`src/rtl/uart_rx_gpout.sv`:
```
// UART 8N1 receiver holding the last good byte on gpout; gpout[0] is the child-present flag.
// Optional link-loss timeout clearing gpout is enabled by defining CRIANCA_TIMEOUT_EN.
module uart_rx_gpout #(
    parameter int CLK_FREQ       = 50_000_000,
    parameter int BAUD           = 9600,
    parameter int TIMEOUT_CYCLES = 50_000_000
) (
    input  logic       clk,
    input  logic       rst,
    input  logic       rxd,
    output logic [7:0] gpout,
    output logic       rx_valid,
    output logic       frame_err,
    output logic       crianca,
    output logic       link_ok
);

    localparam int CPB = CLK_FREQ / BAUD;
    localparam int CW  = (CPB > 1) ? $clog2(CPB) : 1;
    localparam logic [CW-1:0] LAST = CW'(CPB - 1);
    localparam logic [CW-1:0] HALF = CW'(CPB / 2 - 1);

    typedef enum logic [2:0] {
        IDLE,
        START,
        DATA,
        STOP,
        BRK
    } state_t;

    state_t        state;
    state_t        state_n;
    logic          s1;
    logic          rs;
    logic [CW-1:0] cnt;
    logic [CW-1:0] cnt_n;
    logic [2:0]    idx;
    logic [2:0]    idx_n;
    logic [7:0]    shift;
    logic          samp;
    logic          load;
    logic          ferr;

    // two-stage synchronizer for the asynchronous line, idles high
    always_ff @(posedge clk) begin
        if (rst) begin
            s1 <= 1'b1;
            rs <= 1'b1;
        end else begin
            s1 <= rxd;
            rs <= s1;
        end
    end

    // FSM state, bit-period counter and bit index registers
    always_ff @(posedge clk) begin
        if (rst) begin
            state <= IDLE;
            cnt   <= '0;
            idx   <= '0;
        end else begin
            state <= state_n;
            cnt   <= cnt_n;
            idx   <= idx_n;
        end
    end

    // next-state logic: mid-bit sampling, stop-bit check, break wait
    always_comb begin
        state_n = state;
        cnt_n   = cnt;
        idx_n   = idx;
        samp    = 1'b0;
        load    = 1'b0;
        ferr    = 1'b0;
        unique case (state)
            IDLE: begin
                cnt_n = '0;
                if (!rs) state_n = START;
            end
            START: begin
                if (cnt == HALF) begin
                    cnt_n   = '0;
                    idx_n   = '0;
                    state_n = rs ? IDLE : DATA;
                end else begin
                    cnt_n = cnt + 1'b1;
                end
            end
            DATA: begin
                if (cnt == LAST) begin
                    cnt_n = '0;
                    samp  = 1'b1;
                    if (idx == 3'd7) state_n = STOP;
                    else idx_n = idx + 3'd1;
                end else begin
                    cnt_n = cnt + 1'b1;
                end
            end
            STOP: begin
                if (cnt == LAST) begin
                    cnt_n = '0;
                    if (rs) begin
                        load    = 1'b1;
                        state_n = IDLE;
                    end else begin
                        ferr    = 1'b1;
                        state_n = BRK;
                    end
                end else begin
                    cnt_n = cnt + 1'b1;
                end
            end
            BRK: begin
                if (rs) state_n = IDLE;
            end
            default: state_n = IDLE;
        endcase
    end

    // data bits land LSB first at their mid-bit sample point
    always_ff @(posedge clk) begin
        if (rst) shift <= '0;
        else if (samp) shift[idx] <= rs;
    end

    // single-cycle status pulses, registered alongside the gpout update
    always_ff @(posedge clk) begin
        if (rst) begin
            rx_valid  <= 1'b0;
            frame_err <= 1'b0;
        end else begin
            rx_valid  <= load;
            frame_err <= ferr;
        end
    end

`ifdef CRIANCA_TIMEOUT_EN
    localparam int TW = $clog2(TIMEOUT_CYCLES + 1);
    localparam logic [TW-1:0] TMAX = TW'(TIMEOUT_CYCLES);

    logic [TW-1:0] tcnt;
    logic          hit;

    assign hit = !load && (tcnt == TMAX - 1'b1);

    // link-loss timer, restarted by every good frame, saturating
    always_ff @(posedge clk) begin
        if (rst) tcnt <= '0;
        else if (load) tcnt <= '0;
        else if (tcnt != TMAX) tcnt <= tcnt + 1'b1;
    end

    // command register: new byte wins over the timeout clear
    always_ff @(posedge clk) begin
        if (rst) gpout <= '0;
        else if (load) gpout <= shift;
        else if (hit) gpout <= '0;
    end

    // link alive from the cycle after a good frame until timeout
    always_ff @(posedge clk) begin
        if (rst) link_ok <= 1'b0;
        else if (rx_valid) link_ok <= 1'b1;
        else if (hit) link_ok <= 1'b0;
    end
`else
    // command register holds the last good byte indefinitely
    always_ff @(posedge clk) begin
        if (rst) gpout <= '0;
        else if (load) gpout <= shift;
    end

    assign link_ok = 1'b1;
`endif

    assign crianca = gpout[0];

endmodule
```
`config.mk`:
```
export PLATFORM = asap7
export DESIGN_NAME = uart_rx_gpout
export DESIGN_NICKNAME = d
export VERILOG_FILES = /design/src/rtl/uart_rx_gpout.sv
export SDC_FILE = /design/constraint.sdc
export NUM_CORES = 1
export LEC_CHECK = 0
export ABC_AREA = 1
export BUFFER_PORTS_ARGS = -buffer_cell BUFx2_ASAP7_75t_R
export CORE_ASPECT_RATIO = 0.8
export CORE_UTILIZATION = 61
export CORNER = BC
export DETAILED_ROUTE_END_ITERATION = 8
export PLACE_DENSITY_LB_ADDON = 0.12
export SLEW_MARGIN = 20
export SYNTH_ARGS = -nofsm -noshare
export SYNTH_HDL_FRONTEND = slang
export SYNTH_SLANG_ARGS = --single-unit
export TNS_END_PERCENT = 1
```
`constraint.sdc`:
```
# times in ps, capacitances in fF
create_clock -name clk -period 255 [get_ports clk]
set_input_delay 25.5 -clock clk [delete_from_list [all_inputs] [get_ports clk]]
set_output_delay 25.5 -clock clk [all_outputs]
set_load 1 [all_outputs]
```
# ---- Word level (Yosys, flattened, before mapping)
# Index checks and enable logic that the tools add are counted.
dict set report totals {
  reg_bits 39
  input_bits 3
  output_inout_bits 12
  elab_cells 62
}
dict set report classes {
  add_sub_neg 2
  magnitude_cmp 2
  n_eq_ne 14
  mux 25
  bitwise 2
  n_reduce_logical 8
}
# op n
set ops {}
lappend ops {{one-hot mux 13 bit (3 select lines)} 1}
lappend ops {{two-way mux 3 bit} 10}
lappend ops {{two-way mux 13 bit} 2}
lappend ops {{one-hot mux 3 bit (5 select lines)} 1}
lappend ops {{inequality test 2 bit, second input constant} 7}
lappend ops {{adder 13 x 1 -> 13 bit, second input constant} 1}
lappend ops {{== test 13 x 12 -> 1 bit, second input constant} 1}
lappend ops {{== test 13 bit, second input constant} 1}
lappend ops {{bitwise mux 8 bit} 1}
lappend ops {{two-way mux 1 bit} 7}
lappend ops {{== test 3 x 2 -> 1 bit, second input constant} 2}
lappend ops {{== test 3 bit, second input constant} 2}
lappend ops {{one-hot mux 3 bit (2 select lines)} 1}
lappend ops {{AND reduction 6 bit} 1}
lappend ops {{< comparator 3 x 4 -> 1 bit, second input constant} 1}
lappend ops {{AND reduction 4 bit} 1}
lappend ops {{adder 3 x 1 -> 3 bit, second input constant} 1}
lappend ops {{demux 1 bit (select 3 bit)} 1}
lappend ops {{== test 3 x 1 -> 1 bit, second input constant} 1}
lappend ops {{>= comparator 3 x 1 -> 1 bit, second input constant} 1}
lappend ops {{zero test 3 bit} 1}
lappend ops {{nonzero test 3 bit} 1}
lappend ops {{OR reduction 3 bit} 1}
lappend ops {{two-way mux 2 bit} 1}
lappend ops {{other kinds (4)} 5}

# ---- Longest topological paths before layout
# Gate-level depths: netlist of the first run.
dict set report depth {
  word_depth 5
  depth_mapped 9
  ltp_nobuf 8
}

# ---- Worst setup path before layout of the first run
# OpenSTA, ideal clock, no wires.
dict set report synth_timing {
  path_kind {register -> register}
  startpoint {register cnt[0]}
  endpoint {register cnt[0]}
  setup_ps 15.3
  arrival_time_ps 174.4
  t_required_ps 239.7
  path_slack_ps 65.3
  stages_incl_launch_ff 9
  path_buffers 1
  period_less_slack_ps 189.7
  cell_sequence {DFFHQNx1 -> NOR2x2 -> NAND2x2 -> NOR2x2 -> NAND2x2 -> AO21x1 -> OAI21x1 -> BUFx12f -> NOR2x2}
}
dict set report synth_via {
  elab_chain_cells 3
  elab_cells_between_ends 6
  classes_between {add/sub (1); eq/ne (2); mux (3)}
}
# item line
set synth_lines {}
lappend synth_lines {{start, declared} 35} ;# logic [CW-1:0] cnt;
lappend synth_lines {{start signal, assigned} 63} ;# cnt <= cnt_n;
lappend synth_lines {{adder 13 x 1 -> 13 bit (tied with other cells)} {87, 97, 111}}
lappend synth_lines {{two-way mux 13 bit (on tied branches)} {82, 91, 101}}
lappend synth_lines {{one-hot mux 13 bit (3 select lines) (*)} 76} ;# unique case (state)
# Every way passes the cells marked *; elsewhere a longest branch is shown, timed or not.
# A chain may end at the register's enable or synchronous reset.

# ---- Final worst setup path of the first run
dict set report layout_timing {
  startpoint {register cnt[0]}
  endpoint {register cnt[9]}
}
# Same word-level chain as after synthesis.

==> results of run 1 <==
==> per-layer routing <==
metal	global-route usage	wire length (um)	vias up
M2	0.195	259	1210
M1	-	-	946
M7	0	0	-
M3	0.128	233	76
M6	0	0	0
M5	0.0183	7	0
M4	0.0248	41	9
==> cell families (layout without fill, tap and decap cells) <==
kind of cell    count (synthesis)  count (layout)  share of synthesized area
simple gates                  146             146                      0.439
other cells                     1               1                    0.00115
buf+inv                        60              77                     0.0972
flops                          39              39                      0.299
xor+xnor                        8               8                     0.0337
compound gates                 45              45                      0.131
==> worst reg2reg max path, stage delays in order (launching register included) <==
cell and delay, ps:
DFFHQNx1 57, NOR2x2 23, NAND2x2 15, NOR2x2 14, NAND2x2 12, AO21x1 15, OAI21x1 24, BUFx6f 27
NOR2x1 12
==> layout by cell type, fill, tap and decap left out, drive strengths merged, types with 9 or more instances in the layout <==
master,Yosys,routed
INV,48,50
DFFHQN,39,39
OAI21,23,23
AO21,9,9
BUF,12,27
NAND2,40,40
AOI21,13,13
NOR3,9,9
NAND3,17,17
NOR2,60,60
==> area by class of cell <==
cell class	count	area, um^2
Clock buffer	6	0.437
Clock inverter	2	0.146
Fill cell	334	19.1
Inverter	48	2.17
Multi-Input combinational cell	199	23.0
Sequential cell	39	11.4
Tap cell	50	1.46
Tie cell	1	0.0437
Timing Repair Buffer	21	1.69
==> worst paths after layout <==
path / from / endpoint / slack (ps) / cells after the start
max: cnt[0] / cnt[9] / 48 / 8
min: rst / state[1] / 3 / 2
max reg2reg: cnt[0] / cnt[9] / 48 / 8
min reg2reg: s1 / rs / 32 / 1
==> report_power, final <==
part | internal (mW) | switching [mW]
clock | 0.0360 | 0.0806
sequential | 0.239 | 0.0101
combinational | 0.0379 | 0.0682
total | 0.312 | 0.159
==> registers in the layout, summed over array words and instances (netlist names) <==
| register | flops |
|---|---|
| rx_valid | 1 |
| rs | 1 |
| idx | 3 |
| shift | 8 |
| s1 | 1 |
| frame_err | 1 |
| state | 3 |
| cnt | 13 |
| gpout | 8 |
==> stage by stage <==
| stage | std cells | utilization | cell area [um^2] |
|---|---|---|---|
| after floorplan | 299 | - | 38.1 |
| after global placement | 357 | 0.667 | 39.6 |
| after detailed placement | 357 | 0.667 | 39.6 |
| after CTS | 366 | 0.678 | 40.3 |
| after global routing | 366 | 0.678 | 40.3 |
| final | 366 | 0.678 | 40.3 |
==> flow_summary.toml, run 1 <==
[run_status]
status = "finished clean"

[floorplanning]
die_h_um = 9.07
start_util = 0.641
io-pin-count = 15
core-area_um2 = 59.4
core.rowCount = 25
die-area_um2 = 98.3
fp.dieW_um = 10.8

[timing]
finalHoldViolCount = 0
maxSlewViolCount = 0
period_share = 0.812
setup_viol = 0
final.setup.tns_ps = 0
hold-worst-slack_ps = 3.49
worst_slack_ps = 47.9
clock.fmax_mhz = 4830
rsz0062_at_grt = "no"
period_needed_ps = 207
max-slew-margin-rel = 0.765
fin_worst_skew_ps = 3.59
tightest_slew_ps = 75.1

[placed_design]
dp_hpwl_um = 434
port_buffers = 13
gp_congestion = 0.525
post-place-ws_ps = 46.1

[setup_path]
crit_arrival_ps = 239
crit_type = "register to register"
crit_required_ps = 287
cp_num_buf_inv = 1
critical-path-slowest-cell = "DFFHQNx1"
cp-start-kind = "register"
critPathCaptureType = "register"
worstPathCellList = "NOR2x2, NAND2x2, NOR2x2, NAND2x2, AO21x1, OAI21x1, BUFx6f, NOR2x1"
path_delay_family = "simple AND/OR/NAND/NOR gates"
crit_fanout = 6
critPathMaxStageDelay_ps = 57

[drt]
routed-via-count = 2241
avgRoutedWirePerCell_um = 1.48
firstDrtPassIters = 3
postRouteAntennaNets = 0
wirelength_um = 541
drt_iter0_drc = 28
drcViolationCount = 0
via_per_inst = 6.12

[synthesis]
synth_common_cells = "43 x INVx1, 43 x NOR2x1, 39 x DFFHQNx1"
synth-main-ff-cell = "DFFHQNx1"
yosysTopAreaCellShare = 0.299
netlist.top_cell.by_area = "DFFHQNx1"
synth.area.top_cells = "DFFHQNx1 30%, NOR2x1 9.9%, NAND2x1 7.1%"
ys_warn_count = 1
synth_nets = 302
syn_area_um2 = 38.1
synthArstFlopShare = 0
syn_inst = 299
ys_seq_area_frac = 0.299
avgSynthCellArea_um2 = 0.127
synth_cell_types = 26
synth-seq-cells = 39

[layout]
finalNetCount = 318
syn2layout_area_growth_pct = 5.78
diodes = 0
drive_above_1_share = 0.253

[clock_network]
cts-resized-gates = 0
cts_tree = "built"
cts.clk_slew.worst_paths_ps = 27
cts_hold_buffers = 1
ctsRootBufferMaster = "BUFx2"
cts_buffers = 5
clk_path_buf_depth = 2
insertion_delay_ps = 40
cts_max_level = 2
cts_setup_buffers = 0
cts.sinks = 39

[power_and_ir_drop]
powerDensity_nw_per_um2 = 11700
peakVddDrop_uv = 2670
p_total_uw = 471
leakage_nw = 24.0

[hold_path]
hold_class = "input pin to register"

[global_routing]
grt_pass1_wl_um = 942
overflow = 0
grt_max_degree = 18
grt_usage = 0.0754
grt_pass1_vias = 2067

[flow_run]
max_cap_violations = 0
(Power assumes the default switching activity.)
==> run 2, diff against run 1 <==
- CORE_UTILIZATION: 61 -> 55
- clock period: 255 -> 190 ps (I/O delays scaled with it)
==> flow_summary.toml, run 2 (synthesis results as in run 1) <==
[drt]
drt_iter0_drc = 57
wirelength_um = 582
m3WireLength_um = 259
via_per_inst = 5.90
wl_m2_um = 275
routed-via-count = 2312
drcViolationCount = 0
postRouteAntennaNets = 0
firstDrtPassIters = 3
wl_m4_um = 40
avgRoutedWirePerCell_um = 1.48

[setup_path]
reg2reg_depth = 8
critPathCaptureType = "register"
crit_start = "cnt[7]"
regToRegStartpoint = "cnt[7]"
reg2reg_slack_ps = 5
crit_required_ps = 230
crit_fanout = 9
cp-start-kind = "register"
crit_arrival_ps = 225
r2r-end = "gpout[1]"
crit_type = "register to register"

[hold_path]
min_path_cells = 3
hold_start = "rst"
min_to = "state[0]"
hold_class = "input pin to register"

[power_and_ir_drop]
swShare = 0.272
p_total_uw = 814
leakage_nw = 28.2
comb_power_share = 0.197
power.internal_uw = 592
p_seq_frac = 0.403
p_sw_uw = 222
peakVddDrop_uv = 7700
clkPwrFrac = 0.400
powerDensity_nw_per_um2 = 18800

[global_routing]
grt_max_degree = 18
grt_pass1_vias = 2202
overflow = 0
grt_pass1_wl_um = 978
grt_usage = 0.0724

[timing]
max-slew-margin-rel = 0.808
tightest_slew_ps = 61.6
final.setup.tns_ps = 0
worst_slack_ps = 4.92
fin_worst_skew_ps = 4.88
finalHoldViolCount = 0
hold-worst-slack_ps = 8.28
period_needed_ps = 185
clock.fmax_mhz = 5400
maxSlewViolCount = 0
setup_viol = 0
rsz0062_at_grt = "yes"
period_share = 0.974

[clock_network]
cts_buffers = 5
cts.sinks = 39
clk_path_buf_depth = 2
cts.clk_slew.worst_paths_ps = 31
cts_max_level = 2
insertion_delay_ps = 42
cts_tree = "built"
ctsRootBufferMaster = "BUFx2"

[floorplanning]
die_h_um = 9.44
io-pin-count = 15
core-area_um2 = 67.3
core.rowCount = 27
die-area_um2 = 107
start_util = 0.566
fp.dieW_um = 11.3

[layout]
final_core_util = 0.644
drive_above_1_share = 0.314
max_flop_register = "cnt"
layout.cells.non_filler = 392
diodes = 0
fillerInstances = 385
final_cell_area_um2 = 43.4
syn2layout_area_growth_pct = 13.9
most-common-layout-cells = "43 x INVx1, 43 x NOR2x1, 36 x DFFHQNx1, 31 x NAND2x1, 24 x BUFx3"
largest_reg_flops = 13
finalNetCount = 340
reg_top3 = "cnt x13, gpout x8, shift x8"

[placed_design]
placedInstanceArea_um2 = 41.5
post-place-ws_ps = 1.70
dp_hpwl_um = 467
gp_congestion = 0.568
port_buffers = 13
dp_cells = 380

[flow_run]
max_cap_violations = 0

[run_status]
status = "finished clean"
-- run 2: changes by cell type in the layout (fill, tap and decap cells not counted) --
| cell | change |
|---|---|
| BUFx12 | +1 |
| BUFx2 | +1 |
| BUFx24 | +2 |
| BUFx3 | +18 |
| BUFx6f | +2 |
| DFFHQNx1 | -3 |
| DFFHQNx2 | +3 |
| INVx3 | -2 |
| OR3x1 | -1 |
| OR3x2 | +1 |
-- run 2: layout make-up --
class / count / area, um^2 / area share
inverters: 48 / 2.17 / 0.0501
multi-input cells: 199 / 23.0 / 0.530
repair buffers: 43 / 3.70 / 0.0854
tie cells: 1 / 0.0437 / 0.00101
well taps: 54 / 1.57 / 0.0363
clock buffers: 8 / 1.47 / 0.0339
flip-flops and latches: 39 / 11.4 / 0.263
-- run 2: critical path: stages, from the launching register on --
cell,delay [ps]
DFFHQNx1,51
NAND2x2,22
NOR2x1,14
NAND2x1,17
NOR2x2,21
AND3x1,18
BUFx6f,17
NOR2x1,10
NOR2x1,9
-- run 2: power groups by stage --
| stage | logic (mW) | clock network, mW | registers, mW |
|---|---|---|---|
| 2_1_floorplan | 0.134 | 0 | 0.345 |
| 3_3_place_gp | 0.159 | 0 | 0.340 |
| 3_5_place_dp | 0.159 | 0 | 0.340 |
| 4_1_cts | 0.161 | 0.329 | 0.328 |
| 5_1_grt | 0.167 | 0.337 | 0.329 |
| 6_report | 0.161 | 0.325 | 0.328 |
-- run 2: timing repair --
item,in CTS,in global routing
gates resized for setup,0,4
endpoints found under the setup margin,0,20
endpoints found under the hold margin,9,1
hold buffers,2,1
setup buffers,0,1
-- run 2: worst max-delay path by stage --
stage | end | cells after the start
final | gpout[1] | 8
after global routing | gpout[1] | 8
after CTS | gpout[1] | 7
after detailed placement | gpout[7] | 6
after global placement | gpout[1] | 8
after floorplan | cnt[0] | 8
-- run 2: layer usage --
layer | part of all wire | GRT usage
M5 | 0.012 | 0.0152
M2 | 0.47 | 0.187
M3 | 0.45 | 0.129
M7 | 0 | 0
M4 | 0.069 | 0.0227
M6 | 0 | 0
==> run 3, diff against run 2 <==
- ABC_AREA: 1 -> not set
- CORE_UTILIZATION: 55 -> 54
==> flow_summary.toml, run 3 <==
[run_status]
status = "finished, violations left"
violations = "negative setup slack"

[clock_network]
ctsRootBufferMaster = "BUFx2"
cts_max_level = 2
cts.sinks = 39
cts_tree = "built"
cts_buffers = 5
clk_path_buf_depth = 2
cts.clk_slew.worst_paths_ps = 29
cts_setup_buffers = 0
insertion_delay_ps = 40

[floorplanning]
die-area_um2 = 84.7
io-pin-count = 15
die_h_um = 8.43
fp.dieW_um = 10.0
start_util = 0.563
core.rowCount = 23
core-area_um2 = 49.6

[layout]
drive_above_1_share = 0.405
syn2layout_area_growth_pct = 19.1
max_flop_register = "cnt"
mostFrequentLayoutCell = "DFFHQNx1"
final_core_util = 0.671
diodes = 0
most-common-layout-cells = "38 x DFFHQNx1, 32 x BUFx3, 21 x INVx1, 21 x BUFx2, 20 x NAND2x1"
largest_reg_flops = 13
finalNetCount = 261
reg_top3 = "cnt x13, gpout x8, shift x8"

[synthesis]
synth_common_cells = "39 x DFFHQNx1, 22 x INVx1, 20 x NAND2x1, 20 x OR3x1, 17 x AND3x1"
synth_cell_types = 30
avgSynthCellArea_um2 = 0.129
synth-seq-cells = 39
yosysTopAreaCellShare = 0.407
yosys.area_share.adder = 0
synth_nets = 220
synth-main-ff-cell = "DFFHQNx1"
synthArstFlopShare = 0
ys_seq_area_frac = 0.407
synth.area.top_cells = "DFFHQNx1 41%, NAND2x1 6.3%, OR3x1 6.3%"
yosysMostFrequentCell = "DFFHQNx1"
synthSimpleGateAreaFrac = 0.319
netlist.top_cell.by_area = "DFFHQNx1"
ys_warn_count = 1
synth_comb_area_leader = "simple AND/OR/NAND/NOR gates"
syn_area_um2 = 28.0
syn_inst = 217
synth_xor_area_frac = 0.0350
synth_compound_area_frac = 0.148

[drt]
drt_iter0_drc = 29
drcViolationCount = 0
via_per_inst = 6.35
firstDrtPassIters = 4
m3WireLength_um = 216
postRouteAntennaNets = 0
routed-via-count = 1936
wirelength_um = 445
wl_m2_um = 185
avgRoutedWirePerCell_um = 1.46
wl_m4_um = 37

[setup_path]
path_common_cell = "OR4x1"
endpoint = "shift[2]"
critPathCaptureType = "register"
crit_start = "cnt[10]"
cp-start-kind = "register"
reg2reg_depth = 6
crit_arrival_ps = 232
r2r-end = "shift[2]"
worstPathCellList = "OR4x1, OR4x1, OR2x2, OR3x2, OAI21x1, AND3x2"
critPathMaxStageDelay_ps = 44
critical-path-slowest-cell = "DFFHQNx1"
crit_required_ps = 221
reg2reg_slack_ps = -11
regToRegStartpoint = "cnt[10]"
crit_type = "register to register"
crit_fanout = 8

[power_and_ir_drop]
peakVddDrop_uv = 10900
powerDensity_nw_per_um2 = 22700
leakage_nw = 23.9
p_total_uw = 756

[global_routing]
grt_pass1_wl_um = 762
overflow = 0
grt_pass1_vias = 1792
grt_usage = 0.0694
grt_max_degree = 20

[timing]
clock.fmax_mhz = 4980
worst_slack_ps = -10.9
period_share = 1.06
final.setup.tns_ps = -165
finalHoldViolCount = 0
setup_viol = 21
rsz0062_at_grt = "yes"
fin_worst_skew_ps = 4.68
max-slew-margin-rel = 0.711
maxSlewViolCount = 0
period_needed_ps = 201
tightest_slew_ps = 92.3

[hold_path]
hold_class = "input pin to register"

[flow_run]
max_cap_violations = 0

[placed_design]
dp_hpwl_um = 344
post-place-ws_ps = -17.0
port_buffers = 13
gp_congestion = 0.530
## run 3: how the worst min path moves through the flow
| stage | startpoint | slack (ps) | cells after the start | end |
|---|---|---|---|---|
| 4_1_cts | rst | 2 | 3 | idx[0] |
| 3_3_place_gp | s1 | 31 | 1 | rs |
| 2_1_floorplan | rxd | 24 | 1 | s1 |
| 5_1_grt | rst | 2 | 3 | idx[0] |
| 3_5_place_dp | s1 | 31 | 1 | rs |
| 6_report | rst | 2 | 3 | idx[0] |
## run 3: repair_timing
| action | 4_1_cts | 5_1_grt |
|---|---|---|
| endpoints found under the setup margin | 22 | 32 |
| pin swaps | 4 | 2 |
| hold buffers | 2 | 0 |
| hold endpoints to repair | 4 | 0 |
| gates resized for setup | 2 | 1 |
## run 3: critical path, delay by kind of cell, from the launching register on
family | cells | cell delay (ps)
and+or+nand+nor | 5 | 135
DFF | 1 | 44
AOI/OAI and AO/OA | 1 | 12
## run 3: layer usage
metal | GRT usage | share of wire
M2 | 0.160 | 0.42
M3 | 0.137 | 0.49
M4 | 0.0262 | 0.083
M5 | 0.0141 | 0.013
M6 | 0 | 0
M7 | 0 | 0
## run 3: cell families (layout without fill, tap and decap cells)
kind of cell | Yosys count | in the layout
AOI/OAI and AO/OA | 35 | 35
xor gates and xnor gates | 6 | 6
buffers and inverters | 39 | 81
DFF | 39 | 39
other | 1 | 1
and+or+nand+nor | 97 | 97
## run 3: area by class of cell
class                   count  area, um^2
clock buffers               8        1.11
fillers                   250        16.3
inverters                  23        1.04
multi-input cells         138        14.1
flip-flops and latches     39        11.4
well taps                  46        1.34
tie cells                   1      0.0437
repair buffers             50        4.33
## run 3: per-stage QoR
step,hold WS [ps],instances,instance area [um^2]
6_report,2.19,305,33.3
5_1_grt,1.77,305,33.3
4_1_cts,1.83,305,33.3
3_5_place_dp,31.3,295,32.0
3_3_place_gp,31.4,295,32.0
2_1_floorplan,23.6,217,28.0
## run 3: power breakdown
part	internal (mW)	total (mW)	switching, mW
clock network	0.148	0.253	0.105
logic	0.0888	0.174	0.0848
registers	0.324	0.330	0.00599
